`config.mk`:
```
export PLATFORM = ihp-sg13g2
export DESIGN_NAME = pipelined_hybrid_adder
export DESIGN_NICKNAME = d
export VERILOG_FILES = /design/src/rtl/pipelined_hybrid_adder_pkg.sv /design/src/rtl/pipelined_hybrid_adder_cla.sv /design/src/rtl/pipelined_hybrid_adder.sv
export SDC_FILE = /design/constraint.sdc
export NUM_CORES = 1
export LEC_CHECK = 0
export ABC_AREA = 1
export BUFFER_PORTS_ARGS = -buffer_cell sg13g2_buf_2
export CAP_MARGIN = 20
export CORE_ASPECT_RATIO = 0.6
export CORE_MARGIN = 20
export CORE_UTILIZATION = 52
export DETAILED_ROUTE_END_ITERATION = 6
export PLACE_DENSITY_LB_ADDON = 0.2
export RECOVER_POWER = 25
export SLEW_MARGIN = 25
export SYNTH_ARGS = -nofsm -noshare
export SYNTH_HDL_FRONTEND = slang
export SYNTH_HIERARCHICAL = 1
export SYNTH_SLANG_ARGS = --single-unit
export TNS_END_PERCENT = 1
```
`constraint.sdc`:
```
create_clock -name clk -period 1.2 [get_ports clk]
set_input_delay 0.24 -clock clk [delete_from_list [all_inputs] [get_ports clk]]
set_output_delay 0.24 -clock clk [all_outputs]
set_load 0.01 [all_outputs]
```
`src/rtl/pipelined_hybrid_adder_pkg.sv`:
```
// rtl/pipelined_hybrid_adder_pkg.sv - shared defaults and stage-count helpers for the pipelined adder family
package pipelined_hybrid_adder_pkg;

  localparam int DEF_WIDTH = 16;
  localparam int DEF_BLK   = 4;

  function automatic bit params_ok(input int width, input int blk);
    if (blk < 1) return 1'b0;
    return (width % blk) == 0;
  endfunction

  function automatic int calc_nstg(input int width, input int blk);
    return (blk > 0) ? (width / blk) : 1;
  endfunction

endpackage

```
`src/rtl/pipelined_hybrid_adder_cla.sv`:
```
// rtl/pipelined_hybrid_adder_cla.sv - combinational BLK-bit carry-lookahead block
module cla_block #(
  parameter int BLK = 4
) (
  input  logic [BLK-1:0] x,
  input  logic [BLK-1:0] y,
  input  logic           c_in,
  output logic [BLK-1:0] s,
  output logic           c_out,
  output logic           c_msb_in
);

  logic [BLK-1:0] w_g;
  logic [BLK-1:0] w_p;
  logic [BLK:0]   w_c;
  logic           w_term;

  // Each carry is a flat sum of generate terms, never a chain through lower carries.
  always_comb begin
    w_g    = x & y;
    w_p    = x ^ y;
    w_c    = '0;
    w_term = 1'b0;
    w_c[0] = c_in;
    for (int i = 0; i < BLK; i++) begin
      w_c[i+1] = w_g[i];
      w_term   = w_p[i];
      for (int j = i - 1; j >= 0; j--) begin
        w_c[i+1] = w_c[i+1] | (w_term & w_g[j]);
        w_term   = w_term & w_p[j];
      end
      w_c[i+1] = w_c[i+1] | (w_term & c_in);
    end
  end

  assign s        = w_p ^ w_c[BLK-1:0];
  assign c_out    = w_c[BLK];
  assign c_msb_in = w_c[BLK-1];

endmodule

```
`src/rtl/pipelined_hybrid_adder.sv`:
```
// rtl/pipelined_hybrid_adder.sv - pipelined add/subtract unit, one CLA block resolved per stage
module pipelined_hybrid_adder
  import pipelined_hybrid_adder_pkg::*;
#(
  parameter int WIDTH = DEF_WIDTH,
  parameter int BLK   = DEF_BLK
) (
  input  logic             clk,
  input  logic             rst_n,
  input  logic             in_valid,
  output logic             in_ready,
  input  logic [WIDTH-1:0] a,
  input  logic [WIDTH-1:0] b,
  input  logic             cin,
  input  logic             sub,
  output logic             out_valid,
  input  logic             out_ready,
  output logic [WIDTH-1:0] sum,
  output logic             cout,
  output logic             ovf
);

  localparam int NSTG = calc_nstg(WIDTH, BLK);

  if (!params_ok(WIDTH, BLK)) begin : g_bad_params
    $error("pipelined_hybrid_adder: WIDTH=%0d must be a positive multiple of BLK=%0d", WIDTH, BLK);
  end

  logic             w_advance;
  logic [WIDTH-1:0] w_b_x;
  logic             w_c_x;

  assign w_advance = ~out_valid | out_ready;
  assign in_ready  = w_advance;
  assign w_b_x     = b ^ {WIDTH{sub}};
  assign w_c_x     = sub | cin;

  for (genvar k = 0; k < NSTG; k++) begin : g_stage
    logic [BLK-1:0]       w_x;
    logic [BLK-1:0]       w_y;
    logic [BLK-1:0]       w_s;
    logic                 w_ci;
    logic                 w_vin;
    logic                 w_co;
    logic                 w_cmsb;
    logic [(k+1)*BLK-1:0] w_lo_nxt;
    logic                 r_valid;
    logic                 r_carry;
    logic [(k+1)*BLK-1:0] r_lo;

    if (k == 0) begin : g_src
      assign w_x      = a[BLK-1:0];
      assign w_y      = w_b_x[BLK-1:0];
      assign w_ci     = w_c_x;
      assign w_vin    = in_valid;
      assign w_lo_nxt = w_s;
    end else begin : g_src
      assign w_x      = g_stage[k-1].g_hi.r_hi_a[BLK-1:0];
      assign w_y      = g_stage[k-1].g_hi.r_hi_b[BLK-1:0];
      assign w_ci     = g_stage[k-1].r_carry;
      assign w_vin    = g_stage[k-1].r_valid;
      assign w_lo_nxt = {w_s, g_stage[k-1].r_lo};
    end

    cla_block #(.BLK(BLK)) u_cla (
      .x        (w_x),
      .y        (w_y),
      .c_in     (w_ci),
      .s        (w_s),
      .c_out    (w_co),
      .c_msb_in (w_cmsb)
    );

    always_ff @(posedge clk or negedge rst_n) begin
      if (!rst_n) begin
        r_valid <= 1'b0;
        r_carry <= 1'b0;
        r_lo    <= '0;
      end else if (w_advance) begin
        r_valid <= w_vin;
        r_carry <= w_co;
        r_lo    <= w_lo_nxt;
      end
    end

    // Operand bits not yet resolved travel alongside, shrinking by one block per stage.
    if (k < NSTG - 1) begin : g_hi
      localparam int RW = WIDTH - (k + 1) * BLK;
      logic [RW-1:0] w_hi_a;
      logic [RW-1:0] w_hi_b;
      logic [RW-1:0] r_hi_a;
      logic [RW-1:0] r_hi_b;

      if (k == 0) begin : g_ld
        assign w_hi_a = a[WIDTH-1:BLK];
        assign w_hi_b = w_b_x[WIDTH-1:BLK];
      end else begin : g_ld
        assign w_hi_a = g_stage[k-1].g_hi.r_hi_a[RW+BLK-1:BLK];
        assign w_hi_b = g_stage[k-1].g_hi.r_hi_b[RW+BLK-1:BLK];
      end

      always_ff @(posedge clk or negedge rst_n) begin
        if (!rst_n) begin
          r_hi_a <= '0;
          r_hi_b <= '0;
        end else if (w_advance) begin
          r_hi_a <= w_hi_a;
          r_hi_b <= w_hi_b;
        end
      end
    end

    if (k == NSTG - 1) begin : g_last
      logic r_ovf;

      always_ff @(posedge clk or negedge rst_n) begin
        if (!rst_n) begin
          r_ovf <= 1'b0;
        end else if (w_advance) begin
          r_ovf <= w_co ^ w_cmsb;
        end
      end
    end
  end

  assign out_valid = g_stage[NSTG-1].r_valid;
  assign sum       = g_stage[NSTG-1].r_lo;
  assign cout      = g_stage[NSTG-1].r_carry;
  assign ovf       = g_stage[NSTG-1].g_last.r_ovf;

endmodule
```
==> metrics.txt, run 1 <==
global-route wire length before repair 21.4 mm; detailed-route via count 3418; Inst Count DP 620; Syn Inst Count 525; worst skew pair latency 0.30 ns; vias in the first global route 3625; Seq/Total Area, Yosys 56.7%; WP data required 0.96 ns; Cell Count, Final, Fillers Out 652; type of the worst min-delay path in -> reg; # rows 25; Syn Nets 563; number of setup violations in the final report 0; Avg Cell Area, Syn 16.0 sq um; post-layout min period 1.08 ns; post-synth top area cell dfrbpq_1; Final Slew Violations 0; Max rail drop VDD 17.5 mV; number of distinct library cells after synthesis 18; violations in the final reports max-fanout violations; Final Hold Vio Count 0; status finished with violations; Clock transition at path regs 0.03 ns; Detail Route Antenna Nets 0; Initial Utilization 54.2%; top-level I/O count 58; First DRT Iteration DRCs 151; vias per inst 5.24; wire per inst 19.8 um; Area growth syn-to-layout 18.1%; Metal3 wire length 5.92 mm; Max Root-Sink Buffers 2; Worst Clk Skew 0.00963 ns; synth warn 7; cell family with most CP delay buffers and inverters; max-fanout violation count 1; Final period util 90.0%; Synth area leaders dfrbpq_1 57%, nand2_1 12%, o21ai_1 6.2%; Post-CTS Setup Bufs 0; Tapcells 0; Chip Width 204 um; grt total ovfl 0; I/O Buffers 57; netlist area before placement 0.00838 sq mm; nets 677; GR Util All Layers 6.48%; dpl hpwl 10.0 mm; chip height 138 um; Placer Congestion 0.507; die footprint 0.0282 sq mm; initial antenna violation count 0; type of the worst setup path reg -> out; Root Buffer buf_8; pre-CTS WS -0.0446 ns; max_slew headroom 90.6%; post-cts gate resize count 0; CTS tree built; RSZ-0062 raised after global routing false; Final Worst Setup Slack 0.120 ns; drt first pass iters 4; CTS buffer count 17; crit-path max FO 8; cts hold-fix bufs 0; Slew @ Worst Pin 0.236 ns; Metal4 WL post-DR 38 um; Inserted Diodes 0; filler instances 786; Startpoint Class flip-flop; PD cells 1310 mW/mm^2; critical path arrival 0.84 ns; DRC Markers 0; Worst setup EP type primary output; CTS sink count 97; Crit path buffers/inverters 2; critical path's slowest cell dfrbpq_1; H-tree levels 4; #FFs+latches synth 97; pin count of the biggest net entering global routing 17; max_cap viols 0; Core ar. 0.0155 sq mm; layout cell share with drive strength beyond 1 16.9%; slowest stage delay, CP 0.19 ns; leakage 0.414 uW; WL Metal2 6.98 mm; crit-path cells nand2_2 -> buf_4 -> buf_2; final WL 12.9 mm; Yosys top cell area share 56.7%; fmax 926 MHz
[synthesized netlist by cell type, drive strengths merged]
cell,n
a21oi,30
buf,24
dfrbpq,97
inv,78
nand2,155
nand2b,1
nand3,17
nor2,34
nor2b,4
o21ai,57
xnor2,4
xor2,24
[metrics by stage]
stage	total power [uW]	util, %	setup TNS [ns]	area [sq um]	hold WS [ns]
after global placement	9870	58.9	-0.00910	9100	0.276
final	12900	64.0	0	9890	0.103
after CTS	13100	64.2	0	9930	0.0839
after detailed placement	9980	58.9	-0.0759	9100	0.277
after floorplan	9060	-	0	8400	0.268
after global routing	13600	64.0	0	9890	0.0818
[state kept, by name (all words and copies together), names as in the netlist]
signal,cells
sum,16
g_stage.g_hi.r_hi_b,24
g_stage.r_valid,3
g_stage.r_carry,3
g_stage.r_lo,24
out_valid,1
g_stage.g_hi.r_hi_a,24
cout,1
ovf,1
[power by group]
group / internal (uW) / switching [uW] / total, uW
clock: 2030 / 980 / 3010
combinational: 1330 / 1770 / 3100
sequential: 6350 / 465 / 6820
[final timing paths]
kind | start | endpoint | slack (ns) | cells after the start
hold / removal | a[9] | g_stage[0].g_hi.r_hi_a[5]$_DFFE_PN0P_ | 0.10 | 3
hold reg to reg | g_stage[1].r_lo[6]$_DFFE_PN0P_ | g_stage[2].r_lo[6]$_DFFE_PN0P_ | 0.29 | 2
min in group asynchronous | rst_n | g_stage[1].g_hi.r_hi_a[6]$_DFFE_PN0P_ | 0.28 | 1
max in group asynchronous | rst_n | g_stage[0].g_hi.r_hi_b[1]$_DFFE_PN0P_ | 0.41 | 3
setup / recovery | out_valid$_DFFE_PN0P_ | in_ready | 0.12 | 3
setup reg to reg | g_stage[2].g_hi.r_hi_b[0]$_DFFE_PN0P_ | ovf$_DFFE_PN0P_ | 0.12 | 12
[layout by cell type, fill, tap and decap left out]
master      n
nand2b_1    1
nand3_1    17
xnor2_1     4
nor2_2      4
a21oi_1    30
nor2_1     30
dfrbpq_1   97
nor2b_1     4
nand2_2    13
inv_2       4
xor2_1     24
inv_1      89
o21ai_1    57
nand2_1   142
buf_4       5
buf_1      47
buf_8       3
buf_2      65
buf_16     16
[final cells by class]
type / instances / area [sq um] / area share (%)
inverters: 78 / 432 / 4.36
multi-input cells: 326 / 2830 / 28.6
clock inverters: 15 / 81.6 / 0.825
clock buffers: 17 / 749 / 7.57
repair buffers: 119 / 1050 / 10.6
flip-flops and latches: 97 / 4750 / 48.0
[layer usage]
metal / share of wire (%) / track usage (%)
Metal5: 0 / 0
Metal4: 0.29 / 0
Metal3: 46 / 10.6
Metal2: 54 / 15.9
[tightest hold or removal path, cell delays in order]
cell and delay (ns):
buf_2 0.06, nand2_1 0.04, o21ai_1 0.04
[logic make-up (layout without fill, tap and decap cells)]
kind of cell              count (synthesis)  in the layout  share of synthesized area (%)
buffers and inverters                   102            229                           9.55
DFF                                      97             97                           56.7
AOI/OAI and AO/OA                        87             87                           9.42
and+or+nand+nor                         211            211                           19.5
xor gates and xnor gates                 28             28                           4.85
Power figures use the tool's default switching activity.
==> inputs of run 2 (changes only) <==
- RECOVER_POWER: 25 -> unset
==> run 2 against run 1 <==
  * The flow still finishes with violations (max-fanout violations)
  * Non-clock buffer count is the same
  * Worst hold slack is essentially flat
  * Flip-flop and latch count did not move
  * Critical path depth stayed put
  * Power barely moved
  * Clock-buffer cell count unchanged
  * Utilization is 0.26 points higher
  * Largest power group unchanged
==> metrics.txt, run 2 (synthesized netlist as in run 1, its figures left out) <==
status finished with violations; violations in the final reports max-fanout violations; final WL 12.9 mm (about the same); Area after DPL 0.00910 sq mm (unchanged); RSZ-0062 raised after global routing false; slowest stage delay, CP 0.19 ns (about the same); commonest cells after routing, fill and taps aside 142 x nand2_1, 97 x dfrbpq_1, 89 x inv_1; hold_sp a[9]; die footprint 0.0282 sq mm (unchanged); commonest non-fill, non-tap cell in the layout nand2_1; fmax 925 MHz (about the same); CTS buffer count 17 (unchanged); Comb pwr share 24.0% (about the same); drt first pass iters 4 (unchanged); crit-path cells nand2_2 -> buf_4 -> buf_2; Net Switching 3220 uW (about the same); detailed-route via count 3401 (-0.50%); Max Root-Sink Buffers 2 (unchanged); crit-path max FO 8 (unchanged); type of the worst setup path reg -> out; WP data required 0.96 ns (about the same); Inserted Diodes 0 (unchanged); layout cell share with drive strength beyond 1 17.8% (+0.92 points); RR Startpoint g_stage[2].g_hi.r_hi_b[0]$_DFFE_PN0P_; cts hold-fix bufs 0 (unchanged); top-level I/O count 58 (unchanged); max_slew headroom 91.2% (+0.65 points); Int Power 9720 uW (about the same); dpl hpwl 10.0 mm (unchanged); max-fanout violation count 1 (unchanged); Final period util 90.1% (about the same); vias in the first global route 3625 (unchanged); I/O Buffers 57 (unchanged); leakage 0.414 uW (about the same); Reg2Reg Depth 12 (unchanged); Area growth syn-to-layout 18.5%; wire per inst 19.8 um (about the same); post-layout min period 1.08 ns (+0.000375 ns); Chip Width 204 um (unchanged); Clk pwr share 23.3% (about the same); post-cts gate resize count 0 (unchanged); worst skew pair latency 0.30 ns (about the same); Post-CTS Setup Bufs 0 (unchanged); critical path arrival 0.84 ns (about the same); Root Buffer buf_8; Clock transition at path regs 0.03 ns (about the same); Slew @ Worst Pin 0.220 ns (-0.0163 ns); chip height 138 um (unchanged); Worst Clk Skew 0.00959 ns (-0.0000394 ns); H-tree levels 4 (unchanged); critical path's slowest cell dfrbpq_1; Detail Route Antenna Nets 0 (unchanged); Tapcells 0 (unchanged); max_cap viols 0 (unchanged); global-route wire length before repair 21.4 mm (unchanged); GR Util All Layers 6.48% (unchanged); Largest regs g_stage.g_hi.r_hi_a: 24 flops, g_stage.g_hi.r_hi_b: 24 flops, g_stage.r_lo: 24 flops; Initial Utilization 54.2% (unchanged); pin count of the biggest net entering global routing 17 (unchanged); FF-to-FF End ovf$_DFFE_PN0P_; number of setup violations in the final report 0 (unchanged); Final Hold Vio Count 0 (unchanged); reg-to-reg slack, setup 0.12 ns (about the same); Core ar. 0.0155 sq mm (unchanged); Fin Setup TNS 0 ns (unchanged); nets 677 (unchanged); Final Slew Violations 0 (unchanged); grt total ovfl 0 (unchanged); filler instances 781 (-0.64%); CTS sink count 97 (unchanged); type of the worst min-delay path in -> reg; # rows 25 (unchanged); First DRT Iteration DRCs 154 (+2.0%); Placer Congestion 0.507 (unchanged); initial antenna violation count 0 (unchanged); Worst Hold Depth 3 (unchanged); DRC Markers 0 (unchanged); Max rail drop VDD 17.5 mV (about the same); PD cells 1300 mW/mm^2 (-0.35%); vias per inst 5.22 (-0.50%); fin area 0.00993 sq mm (+0.40%); Switching Share 24.9% (about the same); Startpoint Class flip-flop; worst hold endpoint g_stage[0].g_hi.r_hi_a[5]$_DFFE_PN0P_; CTS tree built; Reg power frac 52.7% (about the same); Worst setup EP type primary output
## run 2: cell types whose count changed in the layout (fill, tap and decap cells not counted)
cell,change
buf_1,-6
buf_2,+4
buf_8,+2
## run 2: power by group through the flow
stage          Sequential, uW  Clock [uW]  Combinational [uW]
2_1_floorplan            6810           0                2260
3_3_place_gp             6830           0                3030
3_5_place_dp             6870           0                3110
4_1_cts                  6830        3070                3150
5_1_grt                  6910        3180                3560
6_report                 6810        3010                3110
## run 2: worst max path at each step
| stage | slack [ns] | start | to | cells past startpoint |
|---|---|---|---|---|
| floorplan | 0.02 | sub | g_stage[0].r_carry$_DFFE_PN0P_ | 13 |
| global placement | -0.009 | sub | g_stage[0].r_lo[3]$_DFFE_PN0P_ | 12 |
| detailed placement | -0.04 | sub | g_stage[0].r_carry$_DFFE_PN0P_ | 12 |
| CTS | 0.09 | out_valid$_DFFE_PN0P_ | in_ready | 3 |
| global route | 0.01 | g_stage[2].g_hi.r_hi_b[0]$_DFFE_PN0P_ | ovf$_DFFE_PN0P_ | 12 |
| finish | 0.12 | out_valid$_DFFE_PN0P_ | in_ready | 3 |
## run 2: critical path, delay by kind of cell (launching register included)
kind | cells | cell delay, ns
simple gates | 1 | 0.12
buf+inv | 2 | 0.23
flops | 1 | 0.19
## run 2: final cells by class
| class | instances | area [sq um] | area share [%] |
|---|---|---|---|
| Timing Repair Buffer | 119 | 1090 | 11.0 |
| Sequential cell | 97 | 4750 | 47.8 |
| Inverter | 78 | 432 | 4.35 |
| Multi-Input combinational cell | 326 | 2830 | 28.5 |
| Clock buffer | 17 | 749 | 7.54 |
| Clock inverter | 15 | 81.6 | 0.822 |
## run 2: metrics by stage
stage          total power (uW)  instances  setup WS [ns]  hold slack (ns)  utilization [%]
2_1_floorplan              9060        525         0.0177            0.268                -
3_3_place_gp               9870        620       -0.00892            0.276             58.9
3_5_place_dp               9980        620        -0.0446            0.277             58.9
4_1_cts                   13100        652         0.0931           0.0839             64.2
5_1_grt                   13700        652         0.0128           0.0818             64.2
6_report                  12900        652          0.119            0.103             64.2
## run 2: routing by layer
layer / up-vias / track usage, % / wire length [um]
Metal1: 1933 / - / -
Metal3: 16 / 10.6 / 5910
Metal2: 1452 / 15.9 / 6990
Metal4: 0 / 0 / 37
Metal5: - / 0 / 0
==> inputs of run 3 (changes only) <==
- CELL_PAD_IN_SITES_DETAIL_PLACEMENT: unset -> 0
- CELL_PAD_IN_SITES_GLOBAL_PLACEMENT: unset -> 1
- CORE_UTILIZATION: 52 -> 42
- CTS_CLUSTER_DIAMETER: unset -> 200
==> run 3 against run 2 <==
  * The flow still finishes with violations (max-fanout violations)
  * Global-route usage shrank 0.60 points
  * Maximum frequency shrank 3.4%
  * First-iteration DRC count decreased by 45%
  * Worst hold slack better by 0.0053 ns
  * Final cell count rose by 1.2%
  * Largest cell class unchanged
  * Routed wire length grew 5.0%
==> metrics.txt, run 3 (synthesized netlist as in run 1, its figures left out) <==
status finished with violations; violations in the final reports max-fanout violations; drt first pass iters 4 (unchanged); Startpoint Class flip-flop; cts hold-fix bufs 0 (unchanged); Root Buffer buf_8; type of the worst min-delay path in -> reg; Largest regs g_stage.g_hi.r_hi_a: 24 flops, g_stage.g_hi.r_hi_b: 24 flops, g_stage.r_lo: 24 flops; PD cells 1300 mW/mm^2 (-0.16%); commonest cells after routing, fill and taps aside 142 x nand2_1, 95 x dfrbpq_1, 89 x inv_1; H-tree levels 4 (unchanged); critical path's slowest cell dfrbpq_1; max_slew headroom 91.2% (about the same); Area growth syn-to-layout 19.6%; Final period util 93.2% (+3.2 points); end-of-flow core utilization 52.0% (-12 points); Worst Clk Skew 0.00398 ns (-0.00560 ns); Max rail drop VDD 74.7 mV (+330%); Final Hold Vio Count 0 (unchanged); Area after DPL 0.00917 sq mm (+0.76%); number of setup violations in the final report 0 (unchanged); First DRT Iteration DRCs 84 (-45%); post-layout min period 1.12 ns (+0.0379 ns); dpl hpwl 10.6 mm (+5.8%); DRC Markers 0 (unchanged); leakage 0.642 uW (+55%); initial antenna violation count 0 (unchanged); top-level I/O count 58 (unchanged); global-route wire length before repair 22.5 mm (+4.8%); PnR Total Power 13000 uW (+0.71%); crit-path cells nand2_2 -> buf_8 -> buf_2 -> buf_2; Worst setup EP type primary output; crit-path max FO 8 (unchanged); Cell Count, Final, Fillers Out 660 (+1.2%); fmax 894 MHz (-3.4%); CTS tree built; I/O Buffers 57 (unchanged); Initial Utilization 43.5% (-11 points); Placer Congestion 0.501 (-1.1%); vias in the first global route 3675 (+1.4%); GR Util All Layers 5.88% (-0.60 points); Fin Hold WS 0.108 ns (+0.00534 ns); Chip Width 222 um (+9.1%); grt total ovfl 0 (unchanged); critical path arrival 0.88 ns (+0.04 ns); type of the worst setup path reg -> out; Slew @ Worst Pin 0.220 ns (-0.0000534 ns); nets 685 (+1.2%); RSZ-0062 raised after global routing true; commonest non-fill, non-tap cell in the layout nand2_1; Crit path top cell by count buf_2; # rows 28 (+12%); Core ar. 0.0193 sq mm (+24%); Detail Route Antenna Nets 0 (unchanged); fin area 0.0100 sq mm (+0.88%); Inserted Diodes 0 (unchanged); cell family with most CP delay buffers and inverters; final WL 13.6 mm (+5.0%); detailed-route via count 3431 (+0.88%); pin count of the biggest net entering global routing 17 (unchanged); Final Slew Violations 0 (unchanged); vias per inst 5.20 (-0.34%); Clock transition at path regs 0.03 ns (about the same); CTS sink count 97 (unchanged); layout cell share with drive strength beyond 1 18.5% (+0.69 points); chip height 149 um (+8.0%); max-fanout violation count 1 (unchanged); max_cap viols 0 (unchanged); Tapcells 0 (unchanged); slowest stage delay, CP 0.19 ns (about the same); worst skew pair latency 0.30 ns (about the same); die footprint 0.0332 sq mm (+18%); Max Root-Sink Buffers 2 (unchanged); CTS buffer count 17 (unchanged); wire per inst 20.6 um (+3.7%); Crit path buffers/inverters 3 (+1); Inst Count DP 626 (+0.97%); WP data required 0.96 ns (about the same)
-- run 3: changes by cell type in the layout (fill, tap and decap cells not counted), sizes merged --
cell  before  now
buf      136  144
-- run 3: per-stage QoR --
step	setup WS (ns)	setup TNS [ns]
final	0.0813	0
after global routing	-0.00367	-0.00498
after CTS	0.0500	0
after detailed placement	-0.0176	-0.0328
after global placement	0.0249	0
after floorplan	0.0177	0
-- run 3: final timing paths --
kind                                                            start                                    end  slack (ns)  cells past startpoint
worst min-delay path                                            a[10]  g_stage[0].g_hi.r_hi_a[6]$_DFFE_PN0P_        0.11                      3
max in group asynchronous                                       rst_n                     sum[2]$_DFFE_PN0P_        0.51                      4
worst max register to register  g_stage[2].g_hi.r_hi_a[0]$_DFFE_PN0P_                        ovf$_DFFE_PN0P_        0.10                     12
worst min register to register  g_stage[1].g_hi.r_hi_a[5]$_DFFE_PN0P_  g_stage[2].g_hi.r_hi_a[1]$_DFFE_PN0P_        0.29                      2
worst max-delay path                            out_valid$_DFFE_PN0P_                               in_ready        0.08                      4
min in group asynchronous                                       rst_n        g_stage[2].r_lo[10]$_DFFE_PN0P_        0.32                      2
-- run 3: report_power, final --
| group | internal [uW] | switching (uW) |
|---|---|---|
| clock | 2030 | 985 |
| sequential | 6360 | 489 |
| combinational | 1400 | 1770 |
-- run 3: metal layers --
metal	GRT usage (%)	share of wire (%)	up-vias	wire [um]
Metal2	14.7	55	1473	7460
Metal5	0	0	-	0
Metal1	-	-	1952	-
Metal3	9.44	45	6	6080
Metal4	0	0.35	0	47
-- run 3: final cells by class --
cell class	instances	area [sq um]
Fill cell	1091	9230
Sequential cell	97	4760
Multi-Input combinational cell	326	2830
Timing Repair Buffer	127	1170
Clock buffer	17	749
Inverter	78	432
Clock inverter	15	81.6
-- run 3: repair_timing --
item                                    CTS  global route
gates resized for setup                   0             2
cloned                                    0             0
endpoints found under the setup margin    1             2
setup buffers                             1             1
pin swaps                                 1             2
-- run 3: tightest hold or removal path, stage by stage --
cell and delay (ns):
buf_2 0.06, nand2_1 0.03, o21ai_1 0.04
